File: config.mk
export PLATFORM = asap7
export DESIGN_NAME = cim_shift_acc
export DESIGN_NICKNAME = d
export VERILOG_FILES = /design/src/rtl/cim_acc_pkg.sv /design/src/rtl/cim_acc_lane.sv /design/src/rtl/cim_shift_acc.sv
export SDC_FILE = /design/constraint.sdc
export NUM_CORES = 1
export LEC_CHECK = 0
export BUFFER_PORTS_ARGS = -buffer_cell BUFx2_ASAP7_75t_R
export CAP_MARGIN = 40
export CORE_UTILIZATION = 55
export CORNER = TC
export DETAILED_ROUTE_END_ITERATION = 7
export GPL_TIMING_DRIVEN = 0
export PLACE_DENSITY = 0.79
export SYNTH_ARGS = -nofsm -noshare
export SYNTH_HDL_FRONTEND = slang
export SYNTH_HIERARCHICAL = 1
export SYNTH_MINIMUM_KEEP_SIZE = 0
export SYNTH_SLANG_ARGS = --single-unit
export TNS_END_PERCENT = 1
File: constraint.sdc
# times in ps, capacitances in fF
create_clock -name clk -period 700 [get_ports clk]
set_input_delay 35 -clock clk [delete_from_list [all_inputs] [get_ports clk]]
set_output_delay 35 -clock clk [all_outputs]
set_load 3 [all_outputs]
File: src/rtl/cim_acc_pkg.sv
// Shared types and helpers for the bit-serial CIM shift-accumulator.
// sat_acc works at a fixed wide width so any lane width up to WMAX-2 can share it.
package cim_acc_pkg;

  typedef enum logic [1:0] {StIdle, StAccum, StDone} state_e;

  localparam int unsigned WMAX = 128;

  typedef struct packed {
    logic            ovf;
    logic [WMAX-1:0] val;
  } sat_res_t;

  // Range-checks a signed value against a signed `width`-bit window.
  // Out of range: flags ovf and clamps when sat is set, else passes the value through
  // so the caller's truncation yields the wrapped result.
  function automatic sat_res_t sat_acc(input logic signed [WMAX-1:0] value,
                                       input int unsigned width,
                                       input logic sat);
    logic signed [WMAX-1:0] one, hi, lo;
    sat_res_t res;
    one = {{(WMAX-1){1'b0}}, 1'b1};
    hi  = (one <<< (width - 1)) - one;
    lo  = ~hi;
    res.ovf = 1'b0;
    res.val = value;
    if (value > hi) begin
      res.ovf = 1'b1;
      if (sat) res.val = hi;
    end else if (value < lo) begin
      res.ovf = 1'b1;
      if (sat) res.val = lo;
    end
    return res;
  endfunction

endpackage

File: src/rtl/cim_acc_lane.sv
// One accumulator lane: acc <= (acc << 1) +/- din with overflow detect and sat/wrap.
module cim_acc_lane
  import cim_acc_pkg::*;
#(
  parameter int unsigned DIN_W     = 27,
  parameter int unsigned ACC_W     = 51,
  parameter bit          SIGNED_IN = 1'b1,
  parameter bit          SAT       = 1'b0
) (
  input  logic             clk,
  input  logic             rstn,
  input  logic             clr,
  input  logic             en,
  input  logic             first_beat,
  input  logic [DIN_W-1:0] din,
  output logic [ACC_W-1:0] acc,
  output logic             ovf
);

  logic [ACC_W-1:0]       acc_q, acc_d;
  logic                   ovf_q, ovf_d;
  logic signed [WMAX-1:0] base, din_ext, next_v;
  sat_res_t               res;
  logic                   unused_hi;

  always_comb begin
    // A clear in the same cycle as a beat makes that beat start from zero.
    base    = clr ? '0 : {{(WMAX-ACC_W){acc_q[ACC_W-1]}}, acc_q};
    din_ext = {{(WMAX-DIN_W){din[DIN_W-1]}}, din};
    if (SIGNED_IN && first_beat) next_v = (base <<< 1) - din_ext;
    else                         next_v = (base <<< 1) + din_ext;
    res = sat_acc(next_v, ACC_W, SAT);

    acc_d = acc_q;
    ovf_d = ovf_q;
    if (clr) begin
      acc_d = '0;
      ovf_d = 1'b0;
    end
    if (en) begin
      acc_d = res.val[ACC_W-1:0];
      ovf_d = (ovf_q & ~clr) | res.ovf;
    end
  end

  assign unused_hi = ^res.val[WMAX-1:ACC_W];

  always_ff @(posedge clk or negedge rstn) begin
    if (!rstn) begin
      acc_q <= '0;
      ovf_q <= 1'b0;
    end else begin
      acc_q <= acc_d;
      ovf_q <= ovf_d;
    end
  end

  assign acc = acc_q;
  assign ovf = ovf_q;

endmodule

File: src/rtl/cim_shift_acc.sv
// Multi-lane bit-serial shift-accumulator: pass sequencing FSM, beat counter and lane array.
module cim_shift_acc
  import cim_acc_pkg::*;
#(
  parameter int unsigned NCH       = 4,
  parameter int unsigned DIN_W     = 27,
  parameter int unsigned ACC_W     = 51,
  parameter int unsigned NBITS     = 8,
  parameter bit          SIGNED_IN = 1'b1,
  parameter bit          SAT       = 1'b0
) (
  input  logic                 clk,
  input  logic                 rstn,
  input  logic                 start,
  input  logic                 din_valid,
  input  logic [NCH*DIN_W-1:0] din,
  output logic                 busy,
  output logic                 dout_valid,
  output logic [NCH*ACC_W-1:0] dout,
  output logic [NCH-1:0]       ovf
);

  localparam int unsigned     CNT_W   = 7;
  localparam logic [CNT_W-1:0] LastCnt = CNT_W'(NBITS - 1);

  state_e           state_q, state_d;
  logic [CNT_W-1:0] cnt_q, cnt_d, cnt_eff;
  logic             busy_q, busy_d, valid_q, valid_d;
  logic             accept, last, first_beat;

  always_comb begin
    // start restarts the pass, so the current cycle's beat counts as beat 0.
    cnt_eff    = start ? '0 : cnt_q;
    accept     = din_valid & (start | (state_q == StAccum));
    last       = accept & (cnt_eff == LastCnt);
    first_beat = (cnt_eff == '0);

    state_d = state_q;
    cnt_d   = cnt_q;
    if (start || (state_q == StAccum)) begin
      state_d = last ? StDone : StAccum;
      if (!accept)   cnt_d = cnt_eff;
      else if (last) cnt_d = '0;
      else           cnt_d = cnt_eff + CNT_W'(1);
    end else if (state_q == StDone) begin
      state_d = StIdle;
    end

    busy_d  = (state_d == StAccum);
    valid_d = last;
  end

  always_ff @(posedge clk or negedge rstn) begin
    if (!rstn) begin
      state_q <= StIdle;
      cnt_q   <= '0;
      busy_q  <= 1'b0;
      valid_q <= 1'b0;
    end else begin
      state_q <= state_d;
      cnt_q   <= cnt_d;
      busy_q  <= busy_d;
      valid_q <= valid_d;
    end
  end

  assign busy       = busy_q;
  assign dout_valid = valid_q;

  for (genvar i = 0; i < NCH; i++) begin : g_lane
    cim_acc_lane #(
      .DIN_W    (DIN_W),
      .ACC_W    (ACC_W),
      .SIGNED_IN(SIGNED_IN),
      .SAT      (SAT)
    ) u_lane (
      .clk       (clk),
      .rstn      (rstn),
      .clr       (start),
      .en        (accept),
      .first_beat(first_beat),
      .din       (din[i*DIN_W +: DIN_W]),
      .acc       (dout[i*ACC_W +: ACC_W]),
      .ovf       (ovf[i])
    );
  end

endmodule
==> flow_summary.yaml, run 1 <==
run_status:
  status: "completed"
power_and_ir_drop:
  power_switching_share_pct: 48.7
  intPower_mw: 2.03
  leakagePower_nw: 561
  seq_power_share_pct: 13.4
  peakVddDrop_mv: 2.12
  clockPowerShare_pct: 9.7
  p_sw_mw: 1.93
  power_density_mw_per_mm2: 5510
  p_comb_share_pct: 76.9
floorplanning:
  die_w_um: 36.8
  rows: 128
  die_y_um: 36.8
  coreArea_mm2: 0.00120
  initial_utilization_pct: 55.6
  die-area_mm2: 0.00136
  io_pins: 322
sta:
  skew_ps: 9.60
  finalSetupViolations: 0
  fmax_mhz: 1660
  min_period_ps: 601
  post-route-period-util_pct: 85.9
  max_slew_margin_pct: 34.1
  fin_tns_setup_ps: 0
  drv_slew: 0
  rsz0062_at_grt: "no"
  hold_viol: 0
  tightest_slew_ps: 211
placed_design:
  globalplace.congestion: 0.686
  place_hpwl_mm: 17.3
  dpl.cell_count: 6850
  port_buffers: 285
cts:
  cts_tree: "done"
  clk_pin_slew_ps: 16
  root_buffer: "BUFx8"
  htreeDepth: 1
  clk_latency_ps: 96
  postCtsSetupRepairBufs: 0
  numCtsBuffers: 18
  cts.sinks: 219
  clock_path_buffers: 3
cells_and_area:
  drive_gt1_share_pct: 39.4
  multi_input_area_um2: 519
  final_cells: 6896
  area_growth_syn_to_layout_pct: 7.47
  nFillCells: 6744
  diodes: 0
  register_area_um2: 83.0
  nNetsFinal: 6679
synthesis:
  ys_ff_latch: 219
  syn_inst: 6024
  seq_area_frac_synth_pct: 12.4
  synthTopCellsByArea: "DFFASRHQNx1 12%, AO21x1 9.3%, XNOR2x2 7.4%, NOR2x1 5.9%, BUFx2 4.7%"
  synth.distinct_cells: 51
  synth-main-ff-cell: "DFFASRHQNx1"
  syn_area_per_cell_um2: 0.111
  synth_top_cell_area_share_pct: 12.4
  synth_top_area_cell: "DFFASRHQNx1"
  async_reset_ff_share_pct: 100
  synth_area_um2: 668
  yosysWarnings: 36
detailed_routing:
  via_per_inst: 9.32
  first_pass_iters: 5
  drtIter0Drc: 1972
  route.detailed.drc: 0
  ant_nets: 0
  wirelength_mm: 22.4
  vias: 64300
  wire_per_inst_um: 3.25
critical_path:
  path_common_cell: "AO21x1"
  endpoint_kind: "flop"
  crit_path_cell_trace: "OR2x2 -> INVx1 -> FAx1 -> INVx1 -> AO21x1 -> AO221x1 -> AND2x2 -> OA221x2 -> OR3x1 -> AO21x1 -> AO32x1 -> AO21x1 -> AO22x2 -> XNOR2x1 -> OA211x2 -> AO21x2"
  path_max_fanout: 6
  worstSetupPathType: "flop to flop"
  ff2ff_path_depth: 16
  cp.required_ps: 785
  max_stage_delay_ps: 79
  crit_arrival_ps: 686
  critPathSlowestCell: "DFFASRHQNx1"
  crit_path_start_kind: "flop"
global_routing:
  gr-total-overflow: 0
  grt_usage_pct: 18.8
  grt_pass1_vias: 54800
  grt_max_degree: 73
  grt_pass1_wl_mm: 32.0
flow_run:
  maxCapViolations: 0
min_path:
  hold_class: "input port to async pin"
cell usage after synthesis (all sizes together) (22+ instances only):
master / n
AO22: 72
OA22: 48
BUF: 526
AND2: 348
OAI21: 201
XNOR2: 341
OAI22: 92
MAJ: 144
AO32: 176
OA211: 177
AOI22: 28
AO221: 68
INV: 507
AO21: 715
OR3: 255
DFFASRHQN: 219
AOI21: 124
NOR3: 22
OR4: 78
NOR2: 462
NAND2: 330
AOI211: 37
OA21: 248
AND4: 113
OR5: 23
AND3: 186
NAND3: 45
OR2: 246
XOR2: 84
critical path: cells and delay by family (launching register included):
| family | cells | cell delay, ps |
|---|---|---|
| buffers and inverters | 2 | 45 |
| DFF | 1 | 79 |
| and+or+nand+nor | 3 | 102 |
| xor gates and xnor gates | 1 | 24 |
| AOI/OAI and AO/OA | 9 | 297 |
| adders and majority gates | 1 | 41 |
cell families (layout without fill, tap and decap cells):
family          Yosys count  count (layout)  synth area share [%]
flops                   219             219                  12.4
other cells               5             219                0.0328
fa+ha+maj               148             148                  2.95
buf+inv                1033            1370                  9.75
compound gates         2078            2078                  35.4
simple gates           2116            2116                  29.1
xor+xnor                425             425                  10.3
power by group through the flow:
stage	logic, mW	registers [mW]	clock network (mW)
after global routing	3.12	0.536	0.400
after detailed placement	2.98	0.536	0
after CTS	2.99	0.530	0.388
after floorplan	2.50	0.524	0
final	3.04	0.531	0.384
after global placement	2.95	0.537	0
layout make-up:
type	instances	share of cell area [%]
multi-input combinational	4767	72.4
sequential	219	11.6
buffer	526	5.92
timing repair buffer	305	3.30
inverter	507	3.15
tie	219	1.33
tap	321	1.30
clock buffer	27	0.989
clock inverter	5	0.0589
final timing paths:
kind / startpoint / end / slack (ps)
worst max-delay path: g_lane[1].u_lane/acc[1] / g_lane[1].u_lane/acc[39] / 99
max in group asynchronous: rstn / g_lane[2].u_lane/acc[37] / 421
worst max register to register: g_lane[1].u_lane/acc[1] / g_lane[1].u_lane/acc[39] / 99
worst min-delay path: rstn / g_lane[1].u_lane/acc[1] / 9
min in group clk: din[81] / g_lane[3].u_lane/acc[0] / 11
worst min register to register: state_q[0] / state_q[1] / 66
metrics by stage:
| stage | power (mW) | instance area, µm² | hold WS (ps) | util (%) | setup WS [ps] |
|---|---|---|---|---|---|
| detailed placement | 3.51 | 709 | 38.5 | 59.0 | 34.4 |
| global placement | 3.49 | 707 | 65.3 | 58.8 | 38.7 |
| floorplan | 3.03 | 677 | 13.8 | - | 159 |
| finish | 3.96 | 718 | 8.53 | 59.7 | 98.9 |
| CTS | 3.91 | 718 | 1.50 | 59.7 | 109 |
| global route | 4.05 | 718 | 1.89 | 59.7 | 89.6 |
sequential cells by signal, indices dropped and copies added (netlist names):
signal and count:
busy 1, cnt_q 7, dout_valid 1, g_lane.u_lane/acc 204, g_lane.u_lane/ovf 4, state_q 2
placed cells by master (no fill, tap or decap), drive strengths merged, types with 84 or more instances in the layout:
cell,n
AND2,348
AND3,186
AND4,113
AO21,715
AO32,176
AOI21,124
BUF,858
DFFASRHQN,219
INV,512
MAJ,144
NAND2,330
NOR2,462
OA21,248
OA211,177
OAI21,201
OAI22,92
OR2,246
OR3,255
TIEHI,219
XNOR2,341
XOR2,84
what timing repair did:
item | 4_1_cts | 5_1_grt
resized for setup | 0 | 0
hold buffers | 14 | 0
hold endpoints to repair | 109 | 0
routing by layer:
metal / vias to the layer above / wire length (µm) / GRT usage (%)
M7: - / 14 / 0.110
M4: 976 / 4140 / 7.60
M2: 34100 / 6590 / 40.8
M1: 22200 / - / -
M6: 4 / 27 / 0
M3: 7070 / 10500 / 38.1
M5: 29 / 1120 / 5.21
Power figures use the tool's default switching activity.
==> run 2: changes to the inputs <==
--- a/config.mk
+++ b/config.mk
@@ -5,7 +5,7 @@
 export SDC_FILE = /design/constraint.sdc
 export NUM_CORES = 1
 export LEC_CHECK = 0
-export BUFFER_PORTS_ARGS = -buffer_cell BUFx2_ASAP7_75t_R
+export BUFFER_PORTS_ARGS = -buffer_cell BUFx4_ASAP7_75t_R
 export CAP_MARGIN = 40
 export CORE_UTILIZATION = 55
 export CORNER = TC
==> constraint.sdc (replaced) <==
# times in ps, capacitances in fF
create_clock -name clk -period 700 [get_ports clk]
set_input_delay 35 -clock clk [delete_from_list [all_inputs] [get_ports clk]]
set_output_delay 35 -clock clk [all_outputs]
set_load 10 [all_outputs]
==> flow_summary.yaml, run 2 (synthesis results as in run 1) <==
sta:
  skew_ps: 10.5
  post-route-period-util_pct: 85.9
  fmax_mhz: 1660
  holdWs_ps: 5.95
  drv_slew: 0
  fin_ws_ps: 98.6
  finalSetupViolations: 0
  rsz0062_at_grt: "no"
  fin_tns_setup_ps: 0
  hold_viol: 0
  max_slew_margin_pct: 37.4
  tightest_slew_ps: 200
  min_period_ps: 601
cells_and_area:
  nFillCells: 6714
  diodes: 0
  final_cell_mix: "711 x AO21x1, 478 x INVx1, 450 x NOR2x1"
  design_area_um2: 725
  final_common_cell: "AO21x1"
  area_growth_syn_to_layout_pct: 8.60
  drive_gt1_share_pct: 39.4
  nNetsFinal: 6678
  largest_reg_flops: 204
  largest_register: "g_lane.u_lane/acc"
cts:
  post_cts_resized: 0
  cts_tree: "done"
  numCtsBuffers: 18
  htreeDepth: 1
  clk_pin_slew_ps: 17
  postCtsSetupRepairBufs: 0
  clk_latency_ps: 95
  clock_path_buffers: 3
  root_buffer: "BUFx8"
  hold_buffers: 13
  cts.sinks: 219
critical_path:
  critPathSlowestCell: "DFFASRHQNx1"
  path_common_cell: "AO21x1"
  crit_path_start_kind: "flop"
  path_buf_inv: 2
  crit_path_cell_trace: "OR2x2 -> INVx1 -> FAx1 -> INVx1 -> AO21x1 -> AO221x1 -> AND2x2 -> OA221x2 -> OR3x1 -> AO21x1 -> AO32x1 -> AO21x1 -> AO22x2 -> XNOR2x1 -> OA211x2 -> AO21x2"
  path_max_fanout: 6
  worstSetupPathType: "flop to flop"
  critPathLaunch: "g_lane[1].u_lane/acc[1]"
  crit_arrival_ps: 689
  max_stage_delay_ps: 79
  cp.required_ps: 787
  endpoint_kind: "flop"
  path_delay_family: "compound AO/OA/AOI/OAI gates"
  crit-reg2reg-launch: "g_lane[1].u_lane/acc[1]"
power_and_ir_drop:
  peakVddDrop_mv: 2.08
  power_density_mw_per_mm2: 5920
  power.total_mw: 4.29
  leakagePower_nw: 575
floorplanning:
  coreArea_mm2: 0.00120
  die_y_um: 36.8
  die-area_mm2: 0.00136
  io_pins: 322
  rows: 128
  die_w_um: 36.8
  initial_utilization_pct: 55.6
placed_design:
  port_buffers: 285
  globalplace.congestion: 0.681
  pre_cts_ws_ps: 46.8
  place_hpwl_mm: 17.3
  placed_area_um2: 717
detailed_routing:
  wire_per_inst_um: 3.25
  via_per_inst: 9.29
  route.detailed.drc: 0
  drtIter0Drc: 1953
  vias: 64100
  first_pass_iters: 4
  wirelength_mm: 22.4
  ant_nets: 0
flow_run:
  maxCapViolations: 0
global_routing:
  grt_pass1_vias: 54700
  gr-total-overflow: 0
  grt_max_degree: 76
  grt_usage_pct: 18.8
  grt_pass1_wl_mm: 31.9
run_status:
  status: "completed"
min_path:
  hold_class: "input port to async pin"
run 2: changes by cell type in the layout (fill, tap and decap cells not counted):
cell    change
BUFx8       +1
BUFx2     -286
BUFx10      -5
INVx3       +1
INVx4       +2
BUFx4     +284
run 2: path summary, 6_finish.rpt:
check,slack (ps),cells past startpoint,endpoint
setup / recovery,99,16,g_lane[1].u_lane/acc[39]
hold / removal,6,5,g_lane[3].u_lane/acc[4]
setup reg to reg,99,16,g_lane[1].u_lane/acc[39]
hold reg to reg,65,1,state_q[1]
max in group asynchronous,437,7,g_lane[2].u_lane/acc[26]
min in group clk,10,4,g_lane[3].u_lane/acc[15]
run 2: final cells by class:
type | instances | area, µm² | share of cell area, %
buffer | 526 | 42.5 | 5.86
clock inverter | 8 | 0.671 | 0.0925
tap | 321 | 9.36 | 1.29
inverter | 507 | 22.6 | 3.12
timing repair buffer | 304 | 31.9 | 4.39
multi-input combinational | 4767 | 519 | 71.6
sequential | 219 | 83.0 | 11.4
tie | 219 | 9.58 | 1.32
clock buffer | 22 | 6.18 | 0.853
run 2: metrics by stage:
step	utilization [%]	std cells
2_1_floorplan	-	6238
3_3_place_gp	59.5	6844
3_5_place_dp	59.7	6850
4_1_cts	60.3	6893
5_1_grt	60.3	6893
6_report	60.3	6893
run 2: routing by layer:
layer,wire [µm],share of wire [%],vias to the layer above,global-route usage (%)
M7,3,0.013,-,0.0204
M1,-,-,22100,-
M5,1110,5.0,35,5.16
M4,4080,18,981,7.27
M3,10500,47,7027,38.1
M2,6620,30,33900,41.0
M6,29,0.13,6,0.0182
run 2: worst reg2reg max path, delay by kind of cell, from the launching register on:
family / cells / stage delay [ps]
fa+ha+maj: 1 / 41
buf+inv: 2 / 45
compound gates: 9 / 300
simple gates: 3 / 103
xor+xnor: 1 / 25
flops: 1 / 79
run 2: power by group:
part	switching (mW)	internal, mW	total [mW]	leakage [nW]
Combinational	1.97	1.43	3.40	529
Sequential	0.0708	0.460	0.531	36.4
Clock	0.169	0.190	0.359	10.4
Total	2.21	2.08	4.29	575
==> run 3: changes to the inputs <==
==> constraint.sdc (replaced) <==
# times in ps, capacitances in fF
create_clock -name clk -period 700 [get_ports clk]
set_input_delay 0 -clock clk [delete_from_list [all_inputs] [get_ports clk]]
set_output_delay 0 -clock clk [all_outputs]
set_load 10 [all_outputs]
==> flow_summary.yaml, run 3 (synthesis results as in run 1) <==
global_routing:
  grt_pass1_wl_mm: 32.1
  grt_pass1_vias: 55200
  grt_usage_pct: 18.9
  grt_max_degree: 76
  gr-total-overflow: 0
sta:
  tightest_slew_ps: 200
  fmax_mhz: 1660
  hold_viol: 0
  post-route-period-util_pct: 85.9
  finalSetupViolations: 0
  fin_ws_ps: 98.6
  rsz0062_at_grt: "no"
  max_slew_margin_pct: 37.6
  fin_tns_setup_ps: 0
  min_period_ps: 601
  skew_ps: 11.2
  drv_slew: 0
cts:
  clk_latency_ps: 96
  htreeDepth: 1
  cts_tree: "done"
  root_buffer: "BUFx8"
  clk_pin_slew_ps: 16
  clock_path_buffers: 3
  numCtsBuffers: 18
  post_cts_resized: 0
  hold_buffers: 106
  cts.sinks: 219
  postCtsSetupRepairBufs: 0
critical_path:
  crit_path_start_kind: "flop"
  path_delay_family: "compound AO/OA/AOI/OAI gates"
  crit_path_cell_trace: "OR2x2 -> INVx1 -> FAx1 -> INVx1 -> AO21x1 -> AO221x1 -> AND2x2 -> OA221x2 -> OR3x1 -> AO21x1 -> AO32x1 -> AO21x1 -> AO22x2 -> XNOR2x1 -> OA211x2 -> AO21x2"
  worstSetupPathType: "flop to flop"
  path_max_fanout: 6
  max_stage_delay_ps: 79
  path_buf_inv: 2
  path_common_cell: "AO21x1"
  critPathSlowestCell: "DFFASRHQNx1"
  crit_arrival_ps: 689
  endpoint_kind: "flop"
  cp.required_ps: 787
cells_and_area:
  nFillCells: 6683
  design_area_um2: 732
  nNetsFinal: 6771
  diodes: 0
  register_area_um2: 83.0
  fin_util_pct: 60.9
  final_cell_mix: "711 x AO21x1, 539 x BUFx2, 478 x INVx1"
  final_common_cell: "AO21x1"
  area_growth_syn_to_layout_pct: 9.62
  multi_input_area_um2: 519
  largest_reg_flops: 204
  drive_gt1_share_pct: 40.2
  largest_register: "g_lane.u_lane/acc"
detailed_routing:
  via_per_inst: 9.25
  wirelength_mm: 22.5
  wire_per_inst_um: 3.22
  vias: 64600
  drtIter0Drc: 2050
  first_pass_iters: 5
  ant_nets: 0
  route.detailed.drc: 0
power_and_ir_drop:
  power_density_mw_per_mm2: 5880
  peakVddDrop_mv: 2.10
  leakagePower_nw: 582
placed_design:
  port_buffers: 285
  pre_cts_ws_ps: 81.8
  placed_area_um2: 717
  globalplace.congestion: 0.681
  place_hpwl_mm: 17.3
flow_run:
  maxCapViolations: 0
run_status:
  status: "completed"
floorplanning:
  coreArea_mm2: 0.00120
  die_y_um: 36.8
  io_pins: 322
  die_w_um: 36.8
  die-area_mm2: 0.00136
  rows: 128
  initial_utilization_pct: 55.6
min_path:
  hold_class: "input port to async pin"
## run 3: layout make-up
class	instances	area share, %
plain buffers	526	5.81
clock buffers	22	0.845
clock inverters	8	0.0916
inverters	507	3.09
multi-input cells	4767	71.0
flip-flops and latches	219	11.3
well taps	321	1.28
tie cells	219	1.31
repair buffers	397	5.28
## run 3: path summary, 6_finish.rpt
| kind | from | end | slack [ps] | depth (start not counted) |
|---|---|---|---|---|
| max | g_lane[1].u_lane/acc[1] | g_lane[1].u_lane/acc[39] | 99 | 16 |
| min | rstn | g_lane[3].u_lane/acc[15] | 3 | 6 |
| max reg2reg | g_lane[1].u_lane/acc[1] | g_lane[1].u_lane/acc[39] | 99 | 16 |
| min reg2reg | state_q[0] | state_q[1] | 66 | 1 |
| max in group asynchronous | rstn | g_lane[2].u_lane/acc[29] | 467 | 8 |
| min in group clk | din[33] | g_lane[1].u_lane/acc[6] | 7 | 5 |
## run 3: stage by stage
step | power (mW) | hold slack [ps] | std cells
final | 4.30 | 2.94 | 6986
after global placement | 3.85 | 52.2 | 6844
after detailed placement | 3.88 | 2.43 | 6850
after floorplan | 3.32 | -21.2 | 6238
after global routing | 4.40 | 1.37 | 6986
after CTS | 4.25 | 0.117 | 6986
## run 3: report_power, final
group / switching (mW) / internal (mW) / total, mW
Clock: 0.169 / 0.190 / 0.359
Combinational: 1.98 / 1.44 / 3.41
Sequential: 0.0710 / 0.460 / 0.531
Total: 2.22 / 2.09 / 4.30
## run 3: per-layer routing
metal / vias to the layer above / part of all wire (%) / routed length (µm) / global-route usage [%]
M2: 34200 / 30 / 6670 / 41.3
M3: 7052 / 47 / 10600 / 38.3
M4: 949 / 18 / 4060 / 7.11
M6: 2 / 0.10 / 23 / 0.0182
M1: 22300 / - / - / -
M5: 31 / 4.9 / 1110 / 5.21
M7: - / 0.0089 / 2 / 0.0204
## run 3: worst register-to-register path: stages, from the launching register on
cell         delay (ps)
DFFASRHQNx1          79
OR2x2                36
INVx1                21
FAx1                 41
INVx1                24
AO21x1               25
AO221x1              41
AND2x2               31
OA221x2              35
OR3x1                37
AO21x1               33
AO32x1               40
AO21x1               28
AO22x2               32
XNOR2x1              25
OA211x2              41
AO21x2               25
